==> config.mk <==
export PLATFORM = asap7
export DESIGN_NAME = shift_count_sequencer
export DESIGN_NICKNAME = d
export VERILOG_FILES = /design/src/rtl/shift_count_pkg.sv /design/src/rtl/pattern_detector.sv /design/src/rtl/shift_count_sequencer.sv
export SDC_FILE = /design/constraint.sdc
export NUM_CORES = 1
export LEC_CHECK = 0
export BUFFER_PORTS_ARGS = -buffer_cell BUFx2_ASAP7_75t_R
export CAP_MARGIN = 20
export CORE_ASPECT_RATIO = 1.4
export CORE_MARGIN = 0.5
export CORE_UTILIZATION = 30
export CORNER = BC
export CTS_BUF_LIST = BUFx8_ASAP7_75t_R BUFx16f_ASAP7_75t_R
export DETAILED_ROUTE_END_ITERATION = 8
export PLACE_DENSITY_LB_ADDON = 0.3
export SLEW_MARGIN = 10
export SYNTH_ARGS = -nofsm -noshare
export SYNTH_HDL_FRONTEND = slang
export SYNTH_HIERARCHICAL = 1
export SYNTH_MINIMUM_KEEP_SIZE = 0
export SYNTH_SLANG_ARGS = --single-unit
==> constraint.sdc <==
# times in ps, capacitances in fF
create_clock -name clk -period 540 [get_ports clk]
set_input_delay 54 -clock clk [delete_from_list [all_inputs] [get_ports clk]]
set_output_delay 54 -clock clk [all_outputs]
set_load 2 [all_outputs]
==> src/rtl/shift_count_pkg.sv <==
// Shared types and defaults for the shift/count sequencer and its pattern detector.
// Latency: n/a (declarations only).
// Backpressure: n/a (declarations only).
package shift_count_pkg;

    // Width of the delay field shifted in after the start pattern.
    localparam int DATA_W_DEFAULT = 4;

    // Start-pattern length. The detector's history is sized from this.
    // The detector needs PAT_W >= 3.
    localparam int PAT_W = 4;

    // Default start pattern. PATTERN[PAT_W-1] is the first bit on the wire.
    localparam logic [PAT_W-1:0] PATTERN_DEFAULT = 4'b1101;

    // Sequencer states. The top maps these onto plain logic constants.
    typedef enum logic [1:0] {
        SEARCH = 2'd0,
        SHIFT  = 2'd1,
        COUNT  = 2'd2,
        DONE   = 2'd3
    } seq_state_e;

    // Counter width for a modulus of n. A register is never narrower than one bit.
    function automatic int cnt_width(input int n);
        return (n > 1) ? $clog2(n) : 1;
    endfunction

endpackage

==> src/rtl/pattern_detector.sv <==
// Serial start-pattern matcher. It keeps the last PAT_W-1 bits and compares them,
// together with the live bit, against PATTERN.
// Latency: match is combinational in the same cycle the last pattern bit is on bit_in.
// Backpressure: none. A bit is consumed every cycle, and clr discards history.
//
// Ports:
//   clk     in  1  rising-edge clock
//   reset_n in  1  async active-low reset; clears history
//   clr     in  1  synchronous history clear; takes priority over shifting
//   bit_in  in  1  serial input bit
//   match   out 1  bit_in completes PATTERN on top of a full valid history
module pattern_detector
    import shift_count_pkg::*;
#(
    parameter logic [PAT_W-1:0] PATTERN = PATTERN_DEFAULT
) (
    input  logic clk,
    input  logic reset_n,
    input  logic clr,
    input  logic bit_in,
    output logic match
);

    // Previous PAT_W-1 bits. The newest bit is in the LSB.
    logic [PAT_W-2:0] hist_q, hist_d;

    // One flag per history slot: set once that slot holds a bit received
    // since the last clear. Without these flags, zeros loaded by reset or clr
    // could stand in for real zeros in the pattern.
    logic [PAT_W-2:0] fill_q, fill_d;

    // Candidate window that ends with the bit currently on the wire.
    logic [PAT_W-1:0] window;

    always_comb begin
        window = {hist_q, bit_in};
        match  = (&fill_q) && (window == PATTERN);

        hist_d = {hist_q[PAT_W-3:0], bit_in};
        fill_d = {fill_q[PAT_W-3:0], 1'b1};
        if (clr) begin
            hist_d = '0;
            fill_d = '0;
        end
    end

    always_ff @(posedge clk or negedge reset_n) begin
        if (!reset_n) begin
            hist_q <= '0;
            fill_q <= '0;
        end else begin
            hist_q <= hist_d;
            fill_q <= fill_d;
        end
    end

endmodule

==> src/rtl/shift_count_sequencer.sv <==
// Control sequencer: finds the start pattern, shifts in a DATA_W-bit delay MSB
// first, counts (delay+1)*TICKS_PER_UNIT cycles, then holds done until ack.
// Latency: shift_en starts 1 cycle after the pattern-completing edge. done rises
// the cycle after the last count_en cycle and falls the cycle after ack.
// Backpressure: none on data_in. ack is honoured only in DONE, where done is held.
//
// Ports:
//   clk       in  1       rising-edge clock
//   reset_n   in  1       async active-low reset (deassert synchronously to clk)
//   data_in   in  1       serial input, sampled every rising edge
//   ack       in  1       host acknowledge, honoured only while done is high
//   shift_en  out 1       delay field is being shifted in
//   count_en  out 1       countdown in progress
//   delay_out out DATA_W  delay register (remaining delay units)
//   done      out 1       countdown expired, waiting for ack
module shift_count_sequencer
    import shift_count_pkg::*;
#(
    parameter int               DATA_W         = DATA_W_DEFAULT,
    parameter logic [PAT_W-1:0] PATTERN        = PATTERN_DEFAULT,
    parameter int               TICKS_PER_UNIT = 1000
) (
    input  logic              clk,
    input  logic              reset_n,
    input  logic              data_in,
    input  logic              ack,
    output logic              shift_en,
    output logic              count_en,
    output logic [DATA_W-1:0] delay_out,
    output logic              done
);

    // State constants are plain logic values so that legacy tools can read them.
    localparam logic [1:0] S_SEARCH = SEARCH;
    localparam logic [1:0] S_SHIFT  = SHIFT;
    localparam logic [1:0] S_COUNT  = COUNT;
    localparam logic [1:0] S_DONE   = DONE;

    localparam int TICK_W = cnt_width(TICKS_PER_UNIT);
    localparam int BIT_W  = cnt_width(DATA_W);

    // Terminal values. One unit is TICKS_PER_UNIT cycles, and the shift phase
    // is DATA_W samples.
    localparam logic [TICK_W-1:0] TICK_LAST = TICK_W'(TICKS_PER_UNIT - 1);
    localparam logic [BIT_W-1:0]  BIT_LAST  = BIT_W'(DATA_W - 1);

    logic [1:0]        state_q,   state_d;
    logic [DATA_W-1:0] delay_q,   delay_d;
    logic [TICK_W-1:0] tick_q,    tick_d;
    logic [BIT_W-1:0]  bit_cnt_q, bit_cnt_d;

    logic match;
    logic det_clr;

    // The detector runs every cycle. Its match output is used only in SEARCH.
    // Clearing it on the DONE->SEARCH edge means bits seen during SHIFT, COUNT
    // or DONE cannot complete a pattern afterwards.
    pattern_detector #(
        .PATTERN (PATTERN)
    ) u_detector (
        .clk     (clk),
        .reset_n (reset_n),
        .clr     (det_clr),
        .bit_in  (data_in),
        .match   (match)
    );

    always_comb begin
        state_d   = state_q;
        delay_d   = delay_q;
        tick_d    = tick_q;
        bit_cnt_d = bit_cnt_q;
        det_clr   = 1'b0;

        case (state_q)
            S_SEARCH: begin
                if (match) begin
                    state_d   = S_SHIFT;
                    bit_cnt_d = '0;
                end
            end

            S_SHIFT: begin
                // MSB first: earlier bits move toward the top of the register.
                delay_d = {delay_q[DATA_W-2:0], data_in};
                if (bit_cnt_q == BIT_LAST) begin
                    state_d = S_COUNT;
                    tick_d  = '0;
                end else begin
                    bit_cnt_d = bit_cnt_q + 1'b1;
                end
            end

            S_COUNT: begin
                // The unit that expires while delay is zero is the last one,
                // which gives D+1 units in total. delay therefore never steps
                // below zero.
                if (tick_q == TICK_LAST) begin
                    tick_d = '0;
                    if (delay_q == '0) begin
                        state_d = S_DONE;
                    end else begin
                        delay_d = delay_q - 1'b1;
                    end
                end else begin
                    tick_d = tick_q + 1'b1;
                end
            end

            S_DONE: begin
                if (ack) begin
                    state_d = S_SEARCH;
                    det_clr = 1'b1;
                end
            end

            default: begin
                state_d = S_SEARCH;
                det_clr = 1'b1;
            end
        endcase
    end

    always_ff @(posedge clk or negedge reset_n) begin
        if (!reset_n) begin
            state_q   <= S_SEARCH;
            delay_q   <= '0;
            tick_q    <= '0;
            bit_cnt_q <= '0;
        end else begin
            state_q   <= state_d;
            delay_q   <= delay_d;
            tick_q    <= tick_d;
            bit_cnt_q <= bit_cnt_d;
        end
    end

    // Moore outputs: all status strobes are decoded from registered state only.
    assign shift_en  = (state_q == S_SHIFT);
    assign count_en  = (state_q == S_COUNT);
    assign done      = (state_q == S_DONE);
    assign delay_out = delay_q;

    // At most one status strobe is active at a time.
    a_one_phase: assert property (@(posedge clk) disable iff (!reset_n)
        $onehot0({shift_en, count_en, done}));

    // Expiry of the final unit must end the count rather than wrap delay.
    a_no_wrap: assert property (@(posedge clk) disable iff (!reset_n)
        (state_q == S_COUNT && tick_q == TICK_LAST && delay_q == '0)
        |=> (state_q == S_DONE && delay_q == '0));

endmodule

==> asap7_excerpts/config.mk <==
# From asap7/config.mk (excerpt)
# The design's config.mk overrides what is set with ?=.
export DONT_USE_CELLS          = *x1p*_ASAP7* *xp*_ASAP7*
export DONT_USE_CELLS          += SDF* ICG*
export MIN_ROUTING_LAYER       ?= M2
export MIN_CLK_ROUTING_LAYER   ?= M4
export MAX_ROUTING_LAYER       ?= M7
==> asap7_excerpts/tech.lef <==
# From asap7/lef/asap7_tech_1x_201209.lef (excerpt)
LAYER M2
  TYPE ROUTING ;
  DIRECTION HORIZONTAL ;
  WIDTH 0.018 ;
  PITCH 0.045 0.036 ;
END M2
LAYER M3
  TYPE ROUTING ;
  DIRECTION VERTICAL ;
  PITCH 0.036 ;
  WIDTH 0.018 ;
END M3
LAYER M4
  TYPE ROUTING ;
  DIRECTION HORIZONTAL ;
  PITCH 0.048 ;
  WIDTH 0.024 ;
END M4
LAYER M5
  TYPE ROUTING ;
  DIRECTION VERTICAL ;
  PITCH 0.048 ;
  WIDTH 0.024 ;
END M5
LAYER M6
  TYPE ROUTING ;
  DIRECTION HORIZONTAL ;
  PITCH 0.064 ;
  WIDTH 0.032 ;
END M6
LAYER M7
  TYPE ROUTING ;
  DIRECTION VERTICAL ;
  PITCH 0.064 ;
  WIDTH 0.032 ;
  TYPE ROUTING ;
  DIRECTION VERTICAL ;
END M7
# From asap7/lef/asap7sc7p5t_28_R_1x_220121a.lef (excerpt)
SITE asap7sc7p5t
  CLASS CORE ;
  SIZE 0.054 BY 0.270 ;
END asap7sc7p5t
==> asap7_excerpts/setRC.tcl <==
# From asap7/setRC.tcl (excerpt)
# kohm/um and fF/um, for estimates until the routed wires are extracted.
set_layer_rc -layer M2 -resistance 4.62311E-02 -capacitance 1.84542E-01
set_layer_rc -layer M3 -resistance 3.63251E-02 -capacitance 1.53955E-01
set_layer_rc -layer M4 -resistance 2.03083E-02 -capacitance 1.89434E-01
set_layer_rc -layer M5 -resistance 1.93005E-02 -capacitance 1.71593E-01
set_layer_rc -layer M6 -resistance 1.18619E-02 -capacitance 1.76146E-01
set_layer_rc -layer M7 -resistance 1.25311E-02 -capacitance 1.47030E-01
set_wire_rc -signal -resistance 3.23151E-02 -capacitance 1.73323E-01
set_wire_rc -clock -resistance 5.13971E-02 -capacitance 1.44549E-01
==> asap7_excerpts/cells.lib <==
/* Parts of the Liberty data used for synthesis and timing (excerpt, values as in the source).
   Cells: for some kinds of gate, the type with the most instances after synthesis (run 1). Some
   cells of the worst setup path after layout (run 1) are included. Delay tables are given for some
   arcs of that path, cut to the rows and columns near its slews and loads. The other tables are
   samples, cut to their first index points. All files have the units and conditions of the first.
   Everything else is left out. */
/* asap7/lib/NLDM/asap7sc7p5t_INVBUF_RVT_FF_nldm_220122.lib.gz */
library (asap7sc7p5t_INVBUF_RVT_FF_nldm_211120) {
  delay_model : table_lookup;
  capacitive_load_unit (1,ff);
  leakage_power_unit : "1pW";
  time_unit : "1ps";
  voltage_unit : "1V";
  input_threshold_pct_fall : 50;
  input_threshold_pct_rise : 50;
  nom_temperature : 0;
  nom_voltage : 0.77;
  output_threshold_pct_fall : 50;
  output_threshold_pct_rise : 50;
  slew_lower_threshold_pct_fall : 10;
  slew_lower_threshold_pct_rise : 10;
  slew_upper_threshold_pct_fall : 90;
  slew_upper_threshold_pct_rise : 90;
  operating_conditions (PVT_0P77V_0C) {
    process : 1;
    temperature : 0;
    voltage : 0.77;
  }
  lu_table_template (delay_template_7x7_x1) {
    variable_1 : input_net_transition;
    variable_2 : total_output_net_capacitance;
  }
  cell (BUFx2_ASAP7_75t_R) {
    area : 0.0729;
    pin (Y) {
      direction : output;
      function : "A";
      max_capacitance : 92.16;
      timing () {
        related_pin : "A";
        timing_sense : positive_unate;
        timing_type : combinational;
        cell_fall (delay_template_7x7_x1) {
          index_1 ("80, 160");
          index_2 ("1.44, 2.88");
          values ( \
            "29.5341, 32.0679", \
            "38.7051, 41.5085" \
          );
        }
      }
    }
    pin (A) {
      direction : input;
      capacitance : 0.577042;
    }
  }
  cell (INVx1_ASAP7_75t_R) {
    area : 0.04374;
    leakage_power () {
      value : 32.6162;
    }
    pin (Y) {
      direction : output;
      function : "!A";
      max_capacitance : 46.08;
      timing () {
        related_pin : "A";
        timing_sense : negative_unate;
        timing_type : combinational;
        cell_fall (delay_template_7x7_x1) {
          index_1 ("40, 80, 160");
          index_2 ("11.52, 23.04");
          values ( \
            "40.9069, 67.4718", \
            "53.035, 80.1167", \
            "69.4384, 104.651" \
          );
        }
      }
    }
    pin (A) {
      direction : input;
      capacitance : 0.683716;
    }
  }
  cell (INVx2_ASAP7_75t_R) {
    area : 0.05832;
    pin (Y) {
      direction : output;
      function : "!A";
      max_capacitance : 92.16;
      timing () {
        related_pin : "A";
        timing_sense : negative_unate;
        timing_type : combinational;
        cell_fall (delay_template_7x7_x1) {
          index_1 ("40, 80, 160");
          index_2 ("5.76, 11.52");
          values ( \
            "18.3764, 26.9845", \
            "23.5895, 35.3561", \
            "30.0078, 45.5245" \
          );
        }
      }
    }
    pin (A) {
      direction : input;
      capacitance : 1.32045;
    }
  }
}
/* asap7/lib/NLDM/asap7sc7p5t_OA_RVT_FF_nldm_211120.lib.gz */
library (asap7sc7p5t_OA_RVT_FF_nldm_211120) {
  cell (OA21x2_ASAP7_75t_R) {
    area : 0.10206;
    leakage_power () {
      value : 118.393;
    }
    pin (Y) {
      direction : output;
      function : "(A1 * B) + (A2 * B)";
      max_capacitance : 92.16;
    }
    pin (A1) {
      direction : input;
      capacitance : 0.618357;
    }
    pin (A2) {
      direction : input;
      capacitance : 0.64849;
    }
    pin (B) {
      direction : input;
      capacitance : 0.636321;
    }
  }
}
/* asap7/lib/NLDM/asap7sc7p5t_SIMPLE_RVT_FF_nldm_211120.lib.gz */
library (asap7sc7p5t_SIMPLE_RVT_FF_nldm_250407) {
  lu_table_template (delay_template_7x7) {
    variable_1 : input_net_transition;
    variable_2 : total_output_net_capacitance;
  }
  power_lut_template (power_template_7x7) {
    variable_1 : input_transition_time;
    variable_2 : total_output_net_capacitance;
  }
  cell (NAND2x1_ASAP7_75t_R) {
    area : 0.08748;
    pin (Y) {
      direction : output;
      function : "(!A) + (!B)";
      max_capacitance : 46.08;
      timing () {
        related_pin : "B";
        timing_sense : negative_unate;
        timing_type : combinational;
        cell_rise (delay_template_7x7) {
          index_1 ("10, 20, 40");
          index_2 ("5.76, 11.52");
          values ( \
            "21.6295, 36.8554", \
            "25.0184, 40.2995", \
            "31.8865, 47.2529" \
          );
        }
      }
    }
    pin (A) {
      direction : input;
      capacitance : 1.07898;
    }
    pin (B) {
      direction : input;
      capacitance : 1.08055;
    }
  }
  cell (NOR2x1_ASAP7_75t_R) {
    area : 0.08748;
    cell_leakage_power : 45.8729;
    leakage_power () {
      value : 45.8729;
    }
    pin (Y) {
      direction : output;
      function : "(!A * !B)";
      max_capacitance : 46.08;
    }
    pin (A) {
      direction : input;
      capacitance : 1.08944;
    }
    pin (B) {
      direction : input;
      capacitance : 1.10419;
    }
  }
  cell (OR3x1_ASAP7_75t_R) {
    area : 0.08748;
    cell_leakage_power : 72.8067;
    leakage_power () {
      value : 72.8067;
    }
    pin (Y) {
      direction : output;
      function : "(A) + (B) + (C)";
      max_capacitance : 46.08;
      internal_power () {
        related_pin : "C";
        rise_power (power_template_7x7) {
          index_1 ("5, 10");
          index_2 ("0.72, 1.44");
          values ( \
            "0.327337, 0.338049", \
            "0.319188, 0.327706" \
          );
        }
      }
    }
    pin (A) {
      direction : input;
      capacitance : 0.653695;
    }
    pin (B) {
      direction : input;
      capacitance : 0.613187;
    }
    pin (C) {
      direction : input;
      capacitance : 0.646268;
    }
  }
}
/* asap7/lib/NLDM/asap7sc7p5t_SEQ_RVT_FF_nldm_220123.lib */
library (asap7sc7p5t_SEQ_RVT_FF_nldm_220123) {
  lu_table_template (delay_template_7x7) {
    variable_1 : input_net_transition;
    variable_2 : total_output_net_capacitance;
  }
  power_lut_template (passive_power_template_7x1) {
    variable_1 : input_transition_time;
  }
  cell (DFFASRHQNx1_ASAP7_75t_R) {
    area : 0.37908;
    leakage_power () {
      value : 190.671;
    }
    pin (QN) {
      direction : output;
      function : "IQN";
      max_capacitance : 46.08;
      timing () {
        related_pin : "CLK";
        timing_sense : non_unate;
        timing_type : rising_edge;
        cell_rise (delay_template_7x7) {
          index_1 ("10, 20");
          index_2 ("2.88, 5.76, 11.52");
          values ( \
            "47.8334, 57.5094, 74.0094", \
            "50.5411, 60.2201, 76.7139" \
          );
        }
      }
    }
    pin (CLK) {
      direction : input;
      capacitance : 0.503152;
      internal_power () {
        when : "(!D * !RESETN * !SETN * !QN)";
        rise_power (passive_power_template_7x1) {
          index_1 ("5, 10");
          values ( \
            "0.3345, 0.32966" \
          );
        }
      }
    }
    pin (D) {
      direction : input;
      capacitance : 0.623429;
    }
    pin (RESETN) {
      direction : input;
      capacitance : 0.802909;
    }
    pin (SETN) {
      direction : input;
      capacitance : 1.16446;
    }
    ff (IQN,IQNN) {
      clear : "!SETN";
      clocked_on : "CLK";
      next_state : "!D";
      preset : "!RESETN";
    }
  }
}
==> The excerpt's cells in the synthesized netlist (run 1) <==
{ "synth_cells_by_type": {"columns": ["cell", "count", "area_um2"], "rows": [
  ["DFFASRHQNx1", 24, 9.098],
  ["INVx1", 16, 0.700],
  ["OR3x1", 10, 0.875],
  ["NOR2x1", 9, 0.787],
  ["OA21x2", 8, 0.816],
  ["NAND2x1", 8, 0.700],
  ["BUFx2", 5, 0.364],
  ["INVx2", 3, 0.175],
  ["other types (23)", 71, 8.398],
  ["total", 154, 21.914]
]} }

==> Slew, load and delay along the final worst setup path (run 1) <==
Extracted parasitics: loads include the wires, and delays are computed at the effective capacitance, not at the whole load.
{ "layout_launch": {"path_type": "register to output", "launch_clk_at_ps": 34.4} }
{ "layout_path_arcs": {"columns": ["cell", "arc", "edges", "wire_delay_in_ps", "in_slew_ps", "output_load_fF", "cell_delay_ps", "t_out_ps"], "rows": [
  ["DFFASRHQNx1", "CLK->QN", "rise->rise", 0.0, 13.2, 11.17, 73.4, 107.8],
  ["INVx2", "A->Y", "rise->fall", 0.8, 77.1, 7.75, 27.0, 135.6],
  ["NAND2x1", "B->Y", "fall->rise", 0.4, 37.1, 7.46, 35.0, 171.1],
  ["INVx1", "A->Y", "rise->fall", 0.7, 61.0, 14.48, 53.3, 225.1],
  ["BUFx2", "A->Y", "fall->fall", 1.7, 83.6, 2.06, 31.0, 257.8]
]} }
{ "layout_path_end": {"t_arrival_ps": 257.9, "required_time_ps": 486.0, "setup_slack_ps": 228.1} }

==> results.md, run 1 <==
* Peak VDD IR at 1.227 mV
* Slowest stage delay, CP at 73 ps
* Switching share of power at 26.68%
* Setup-failing EPs final at 0
* I/O Pins at 11
* Routed vias/inst at 5.933
* P per Cell Area at 3983 nW/µm²
* WS Path Type: flip-flop to output pin
* Mapped Cells at 154
* First-pass GRT wire length at 638 µm
* Placer Congestion at 0.4743
* Vias in the first global route at 1417
* Pint at 74.04 µW
* Setup tns final at 0 ps
* RR Endpoint: tick_q[8]$_DFFE_PN0P_
* Final antenna-violating net count at 0
* Drt wl/cell at 1.480 µm
* Die Y at 11.11 µm
* CTS Buf Count at 3
* Post-Layout Inst Area at 25.35 µm²
* Largest net degree at the start of global routing at 25
* Post-synth cell types at 31
* Unrepaired setup endpoints after global routing: false
* Area leader, netlist: DFFASRHQNx1
* Diode count at 0
* Grt total ovfl at 0
* Slew Limit Fails at 0
* # H-tree levels at 1
* Core box area at 71.75 µm²
* Cell family with most CP delay: buffers and inverters
* M3 wire len at 216 µm
* Ys Warns at 33
* Maxcap violations at 0
* Internal reg-to-reg setup slack at 276 ps
* Residual DRC at 0
* Mapped Area at 21.91 µm²
* GRT Total Usage at 5.459%
* Lkg Pwr at 0.01341 µW
* Final nets at 185
* Comb power frac at 4.5%
* Min Tclk post-route at 311.9 ps
* DRT M2 WL at 136 µm
* Commonest cells after routing, fill and taps aside: 24 x DFFASRHQNx1, 24 x TIEHIx1, 16 x INVx1
* Synth Flop Type: DFFASRHQNx1
* Dpl cell area at 24.76 µm²
* Clk pin slew, worst setup/hold paths at 14 ps
* Drt pass-1 iters at 2
* Syn Area/Cell at 0.1423 µm²
* Die Wd at 8.223 µm
* CP Data Arrival Time at 258 ps
* Share of power burned in registers at 46.7%
* Reg2Reg Depth at 5
* RR Startpoint: state_q[1]$_DFFE_PN0P_
* Fraction of registers with async set/reset at 100.0%
* Worst Tran Pin Value at 94.87 ps
* Post-cts sizing count at 0
* Initial Util at 30.54%
* Vias at 1507
* Crit end category: output pin
* Hold-fix buffers at CTS at 0
* CTS sink count at 24
* M4 wire length at 11 µm
* Worst Path Buf+Inv at 3
* Req. time, crit path at 486 ps
* Post-layout util at 35.34%
* CP max FO at 16
* Setup crit start kind: flip-flop
* Clk_skew at 1.522 ps
* Die footprint at 91.37 µm²
* CP max stage cell: DFFASRHQNx1
* Row Count at 37
* Hold WC Path Type: input port to asynchronous set/reset pin
* Status: finished, final reports clean
* Relative slew slack at 70.35%
* Seq/Total Area, Yosys at 41.52%
* Switching power at 26.94 µW
* Fin. Hold Viols at 0
* Post-DP HPWL at 280.8 µm
* Share of cells above drive strength 1 at 27.22%
* Max Clk Rate at 3206 MHz
* Ranking of synthesized cells by area: DFFASRHQNx1 42%, OR3x1 4.0%, OA21x2 3.7%, NOR2x1 3.6%, OR4x1 3.3%
* Critical-path cell list: INVx2 -> NAND2x1 -> INVx1 -> BUFx2
* Clock Tree Buf Depth at 2
* Clock share of power at 48.9%
* Clock Latency Late Sink at 35 ps
* Post-Route WL at 376 µm
* CTS tree: built
* Flops & latches, synth at 24
* Final period utilization at 57.77%
* IO Port Bufs at 10
* Root buf cell: BUFx8
* Initial DRC count at 19
* P&R area growth vs syn at 15.70%
* # Post-CTS Setup Buffers at 0
* Top cell type's share of synthesized area at 41.52%
==> per-stage QoR <==
stage	instances	setup slack, ps	hold WS (ps)	total power, µW
4_1_cts	254	228.2	30.21	101.6
3_3_place_gp	250	270.1	36.08	52.80
3_5_place_dp	250	267.4	36.39	52.82
2_1_floorplan	176	338.5	35.14	50.67
6_report	254	228.1	28.15	101.0
5_1_grt	254	215.1	30.37	103.7
==> worst max-delay path by stage <==
| stage | cells past startpoint | start | to |
|---|---|---|---|
| floorplan | 4 | state_q[1]$_DFFE_PN0P_ | count_en |
| global placement | 4 | state_q[1]$_DFFE_PN0P_ | count_en |
| detailed placement | 4 | state_q[1]$_DFFE_PN0P_ | count_en |
| CTS | 4 | state_q[1]$_DFFE_PN0P_ | count_en |
| global route | 4 | state_q[1]$_DFFE_PN0P_ | count_en |
| finish | 4 | state_q[1]$_DFFE_PN0P_ | count_en |
==> sequential cells by signal, indices dropped and copies added (netlist names) <==
register	flops
bit_cnt_q	2
delay_out	4
tick_q	10
u_detector/hist_q	3
state_q	2
u_detector/fill_q	3
==> cell type report <==
type	instances	area, µm²
Fill cell	366	46.39
Multi-Input combinational cell	99	10.85
Sequential cell	24	9.098
Tap cell	74	2.158
Tie cell	24	1.050
Inverter	19	0.8748
Timing Repair Buffer	10	0.7290
Clock buffer	3	0.5249
Clock inverter	1	0.07290
==> cells in the mapped netlist (5+ instances only) <==
cell type,number
DFFASRHQNx1,24
INVx1,16
OR3x1,10
NOR2x1,9
NAND2x1,8
OA21x2,8
AND3x1,7
AO21x1,7
OR4x1,7
AND4x1,6
OA211x2,6
BUFx2,5
==> power groups by stage <==
stage	Clock (µW)	Sequential, µW	Combinational (µW)
2_1_floorplan	0	48.2	2.44
3_3_place_gp	0	48.3	4.52
3_5_place_dp	0	48.3	4.54
4_1_cts	49.9	47.1	4.55
5_1_grt	51.6	47.1	4.94
6_report	49.4	47.1	4.50
==> per-layer routing <==
metal	part of all wire, %	track usage, %	vias up
M7	0	0	-
M4	2.9	0.4110	13
M2	36	10.93	875
M1	-	-	567
M5	2.9	2.051	0
M6	0	0	0
M3	57	12.82	52
==> cell families after synthesis <==
family	synth area share [%]
flops	41.52
buf+inv	8.583
compound gates	22.09
other cells	0.3992
simple gates	27.41
Note: power is estimated with default switching activity, not from simulation.
==> run 2, diff against run 1 <==
==> constraint.sdc (replaced) <==
# times in ps, capacitances in fF
create_clock -name clk -period 260 [get_ports clk]
set_input_delay 26 -clock clk [delete_from_list [all_inputs] [get_ports clk]]
set_output_delay 26 -clock clk [all_outputs]
set_load 2 [all_outputs]
==> run 2 against run 1 <==
Against the previous run:
- global-route usage grew 0.29 points
- clock skew grew 0.74 ps
- combinational power up 110%
- sequential power increased by 110%
- routed wire length is 2.9% higher
- critical path depth unchanged
- critical endpoint unchanged
==> results.md, run 2 (synthesis gave the netlist of run 1 again) <==
* Drt pass-1 iters at 2
* Row Count at 37
* Fin. Hold Viols at 0
* Core box area at 71.75 µm²
* Setup-failing EPs final at 0
* Residual DRC at 0
* Setup tns final at 0 ps
* Filler cells at 384
* Min Hold Slack at 0.9469 ps
* Maxcap violations at 0
* Slew Limit Fails at 0
* Final period utilization at 92.75%
* CTS tree: built
* M3 Resource Use GR at 12.75%
* Setup crit start kind: flip-flop
* CP max FO at 16
* Largest net degree at the start of global routing at 25
* Clk pin slew, worst setup/hold paths at 14 ps
* I/O Pins at 11
* Max Clk Rate at 4147 MHz
* Register area at 9.098 µm²
* Global routing usage on M2 at 11.84%
* Diode count at 0
* WS Path Type: flip-flop to output pin
* CTS Buf Count at 3
* Share of cells above drive strength 1 at 29.19%
* Internal reg-to-reg setup slack at 38 ps
* GR Layer Usage M4 at 0.4110%
* Min Tclk post-route at 241.1 ps
* Vias at 1507
* Root buf cell: BUFx8
* Final antenna-violating net count at 0
* Req. time, crit path at 234 ps
* IO Port Bufs at 10
* Most flop-heavy register: tick_q
* Final worst-path setup slack at 18.85 ps
* Clk_skew at 2.262 ps
* Dpl cell area at 25.19 µm²
* RR Startpoint: state_q[1]$_DFFE_PN0P_
* Status: finished, final reports clean
* # H-tree levels at 1
* Cells after DPL at 255
* RR Endpoint: tick_q[8]$_DFFE_PN0P_
* Max reg flops at 10
* Post-Layout Inst Area at 25.79 µm²
* Clock Tree Buf Depth at 2
* Reg2Reg Depth at 5
* Die Wd at 8.223 µm
* Drt wl/cell at 1.494 µm
* Unrepaired setup endpoints after global routing: false
* Commonest cells after routing, fill and taps aside: 24 x DFFASRHQNx1, 24 x TIEHIx1, 16 x INVx1
* Area occupied by multi-input gates at 10.85 µm²
* Initial Util at 30.54%
* Grt total ovfl at 0
* P&R area growth vs syn at 17.70%
* GRT Total Usage at 5.745%
* CP Data Arrival Time at 215 ps
* Final nets at 190
* Post-Route WL at 387 µm
* Vias in the first global route at 1445
* Hold-fix buffers at CTS at 0
* Crit end category: output pin
* Pre-CTS setup slack at 42.91 ps
* Die footprint at 91.37 µm²
* Worst Setup SP: state_q[1]$_DFFE_PN0P_
* Initial DRC count at 35
* Routed vias/inst at 5.819
* Hold WC Path Type: input port to asynchronous set/reset pin
* Post-DP HPWL at 287.4 µm
* P per Cell Area at 8148 nW/µm²
* Layout Cells excl Fill at 259
* Post-cts sizing count at 0
* # Post-CTS Setup Buffers at 0
* Relative slew slack at 70.93%
* Die Y at 11.11 µm
* GRT Max-Usage Layer: M3
* CTS sink count at 24
* First-pass GRT wire length at 659 µm
* Placer Congestion at 0.4747
* Peak VDD IR at 2.896 mV
* Worst Tran Pin Value at 93.02 ps
* Lkg Pwr at 0.01409 µW
* Clock Latency Late Sink at 36 ps
## run 2: worst max-delay path, stage by stage, from the launching register on
cell and delay [ps]:
DFFASRHQNx1 46, INVx2 17, NAND2x1 32, INVx1 51
BUFx2 31
## run 2: power breakdown
part           switching (µW)  internal (µW)
Sequential              0.548           97.3
Combinational            7.53           1.86
Clock                    48.3           54.6
Total                    56.4            154
## run 2: per-stage QoR
step                utilization [%]  total power [µW]
floorplan                         -             105.2
global placement              35.11             109.6
detailed placement            35.11             109.7
CTS                           35.95             212.3
global route                  35.95             217.7
finish                        35.95             210.2
## run 2: worst max-delay path by stage
stage,end,slack [ps],depth (start not counted)
6_report,count_en,19,4
2_1_floorplan,tick_q[7]$_DFFE_PN0P_,60,6
3_3_place_gp,tick_q[8]$_DFFE_PN0P_,46,5
4_1_cts,count_en,20,4
5_1_grt,count_en,9,4
3_5_place_dp,tick_q[8]$_DFFE_PN0P_,43,5
## run 2: layer usage
metal	vias to the layer above	wire [µm]
M7	-	0
M1	577	-
M5	0	14
M6	0	0
M4	14	14
M2	863	147
M3	53	210
## run 2: final cells by class
class	instances	area share (%)
clock buffer	3	2.035
clock inverter	1	0.2826
inverter	19	3.392
multi-input combinational	99	42.06
sequential	24	35.27
tap	74	8.366
tie	24	4.070
timing repair buffer	15	4.522
==> run 3, diff against run 2 <==
--- a/config.mk
+++ b/config.mk
@@ -9,10 +9,11 @@
 export CAP_MARGIN = 20
 export CORE_ASPECT_RATIO = 1.4
 export CORE_MARGIN = 0.5
-export CORE_UTILIZATION = 30
+export CORE_UTILIZATION = 25
 export CORNER = BC
 export CTS_BUF_LIST = BUFx8_ASAP7_75t_R BUFx16f_ASAP7_75t_R
 export DETAILED_ROUTE_END_ITERATION = 8
+export HOLD_SLACK_MARGIN = 12.0
 export PLACE_DENSITY_LB_ADDON = 0.3
 export SLEW_MARGIN = 10
 export SYNTH_ARGS = -nofsm -noshare
==> run 3 against run 2 <==
Against the previous run:
- cell count is 3.1% higher
- core utilization is 5.1 points lower
- clock skew is 0.46 ps lower
- sequential power hardly changed
==> results.md, run 3 (synthesis gave the netlist of run 1 again) <==
* Initial Util at 25.91%
* Share of cells above drive strength 1 at 29.95%
* GRT Total Usage at 4.916%
* Status: finished, final reports clean
* Worst Path Buf+Inv at 2
* Placer Congestion at 0.4909
* Final worst-path setup slack at 40.70 ps
* CP max FO at 16
* # H-tree levels at 1
* Setup-failing EPs final at 0
* Residual DRC at 0
* Max Clk Rate at 4560 MHz
* Root buf cell: BUFx8
* First-pass GRT wire length at 675 µm
* Relative slew slack at 69.33%
* CP max stage cell: DFFASRHQNx1
* Crit end category: output pin
* P&R area growth vs syn at 19.16%
* CTS sink count at 24
* Max reg flops at 10
* Post-layout util at 30.88%
* Vias at 1493
* CTS Buf Count at 3
* Core box area at 84.56 µm²
* Maxcap violations at 0
* CTS tree: built
* Critical-path cell list: NAND2x1 -> INVx1 -> BUFx2
* Clock Tree Buf Depth at 2
* Min Tclk post-route at 219.3 ps
* Vias in the first global route at 1475
* Post-Route WL at 405 µm
* Drt wl/cell at 1.517 µm
* Hold WC Path Type: input port to asynchronous set/reset pin
* P per Cell Area at 7807 nW/µm²
* Final period utilization at 84.35%
* CP Data Arrival Time at 193 ps
* Commonest cells after routing, fill and taps aside: 24 x DFFASRHQNx1, 24 x TIEHIx1, 16 x INVx1
* WS Path Type: flip-flop to output pin
* Most flop-heavy register: tick_q
* Unrepaired setup endpoints after global routing: false
* Drt pass-1 iters at 3
* Pre-CTS setup slack at 42.28 ps
* Setup crit start kind: flip-flop
* Lkg Pwr at 0.01412 µW
* Cell family with most CP delay: buffers and inverters
* Clk_skew at 1.797 ps
* Clk pin slew, worst setup/hold paths at 13 ps
* Peak VDD IR at 2.367 mV
* Final nets at 193
* Slowest stage delay, CP at 62 ps
* Die Y at 12.08 µm
* Die footprint at 107.6 µm²
* Row Count at 40
* Diode count at 0
* Largest net degree at the start of global routing at 25
* Final antenna-violating net count at 0
* Routed vias/inst at 5.592
* Initial DRC count at 22
* Worst Tran Pin Value at 98.15 ps
* Clock Latency Late Sink at 35 ps
* Die Wd at 8.912 µm
* I/O Pins at 11
* Dpl cell area at 25.37 µm²
* Slew Limit Fails at 0
* Setup tns final at 0 ps
* Req. time, crit path at 234 ps
* Fin. Hold Viols at 0
* IO Port Bufs at 10
* Post-cts sizing count at 0
* Grt total ovfl at 0
* Post-DP HPWL at 301.9 µm
* Post-Layout Inst Area at 26.11 µm²
-- run 3: cell types whose count changed in the layout (fill, tap and decap cells not counted) --
cell | previous run | this run
BUFx2 | 10 | 13
INVx3 | 1 | 0
-- run 3: final timing paths --
| kind | start | endpoint | slack [ps] | cells past startpoint |
|---|---|---|---|---|
| min reg2reg | u_detector/hist_q[0]$_DFF_PN0_ | u_detector/hist_q[1]$_DFF_PN0_ | 37 | 1 |
| max | state_q[0]$_DFFE_PN0P_ | count_en | 41 | 3 |
| min in group clk | data_in | u_detector/hist_q[0]$_DFF_PN0_ | 18 | 3 |
| max reg2reg | tick_q[2]$_DFFE_PN0P_ | tick_q[8]$_DFFE_PN0P_ | 41 | 4 |
| min | reset_n | delay_out[2]$_DFFE_PN0P_ | 13 | 2 |
| max in group asynchronous | reset_n | tick_q[2]$_DFFE_PN0P_ | 230 | 2 |
-- run 3: timing repair --
item	in CTS	in global routing
endpoints found under the hold margin	26	0
hold buffers	3	0
setup buffers	0	0
-- run 3: final cells by class --
cell class / instances / area [µm²]
Sequential cell: 24 / 9.098
Tie cell: 24 / 1.050
Fill cell: 442 / 58.45
Timing Repair Buffer: 18 / 1.385
Inverter: 19 / 0.8748
Tap cell: 80 / 2.333
Clock buffer: 3 / 0.5249
Multi-Input combinational cell: 99 / 10.85
-- run 3: power breakdown --
part / switching, µW / internal [µW]
Clock: 43.0 / 52.6
Sequential: 0.564 / 97.4
Combinational: 7.67 / 2.61
Total: 51.2 / 153
-- run 3: stage by stage --
stage,total power [µW],instances,hold WS [ps]
2_1_floorplan,105.2,176,9.097
3_3_place_gp,109.6,261,37.07
3_5_place_dp,109.6,261,37.94
4_1_cts,205.7,267,14.06
5_1_grt,210.6,267,14.21
6_report,203.9,267,12.56
-- run 3: routing by layer --
metal | share of wire, % | vias to the layer above | track usage [%] | wire [µm]
M7 | 0 | - | 0 | 0
M6 | 0 | 0 | 0 | 0
M5 | 1.7 | 0 | 1.421 | 7
M4 | 3.7 | 8 | 1.012 | 15
M3 | 56 | 41 | 10.93 | 228
M2 | 38 | 862 | 10.36 | 154
M1 | - | 582 | - | -
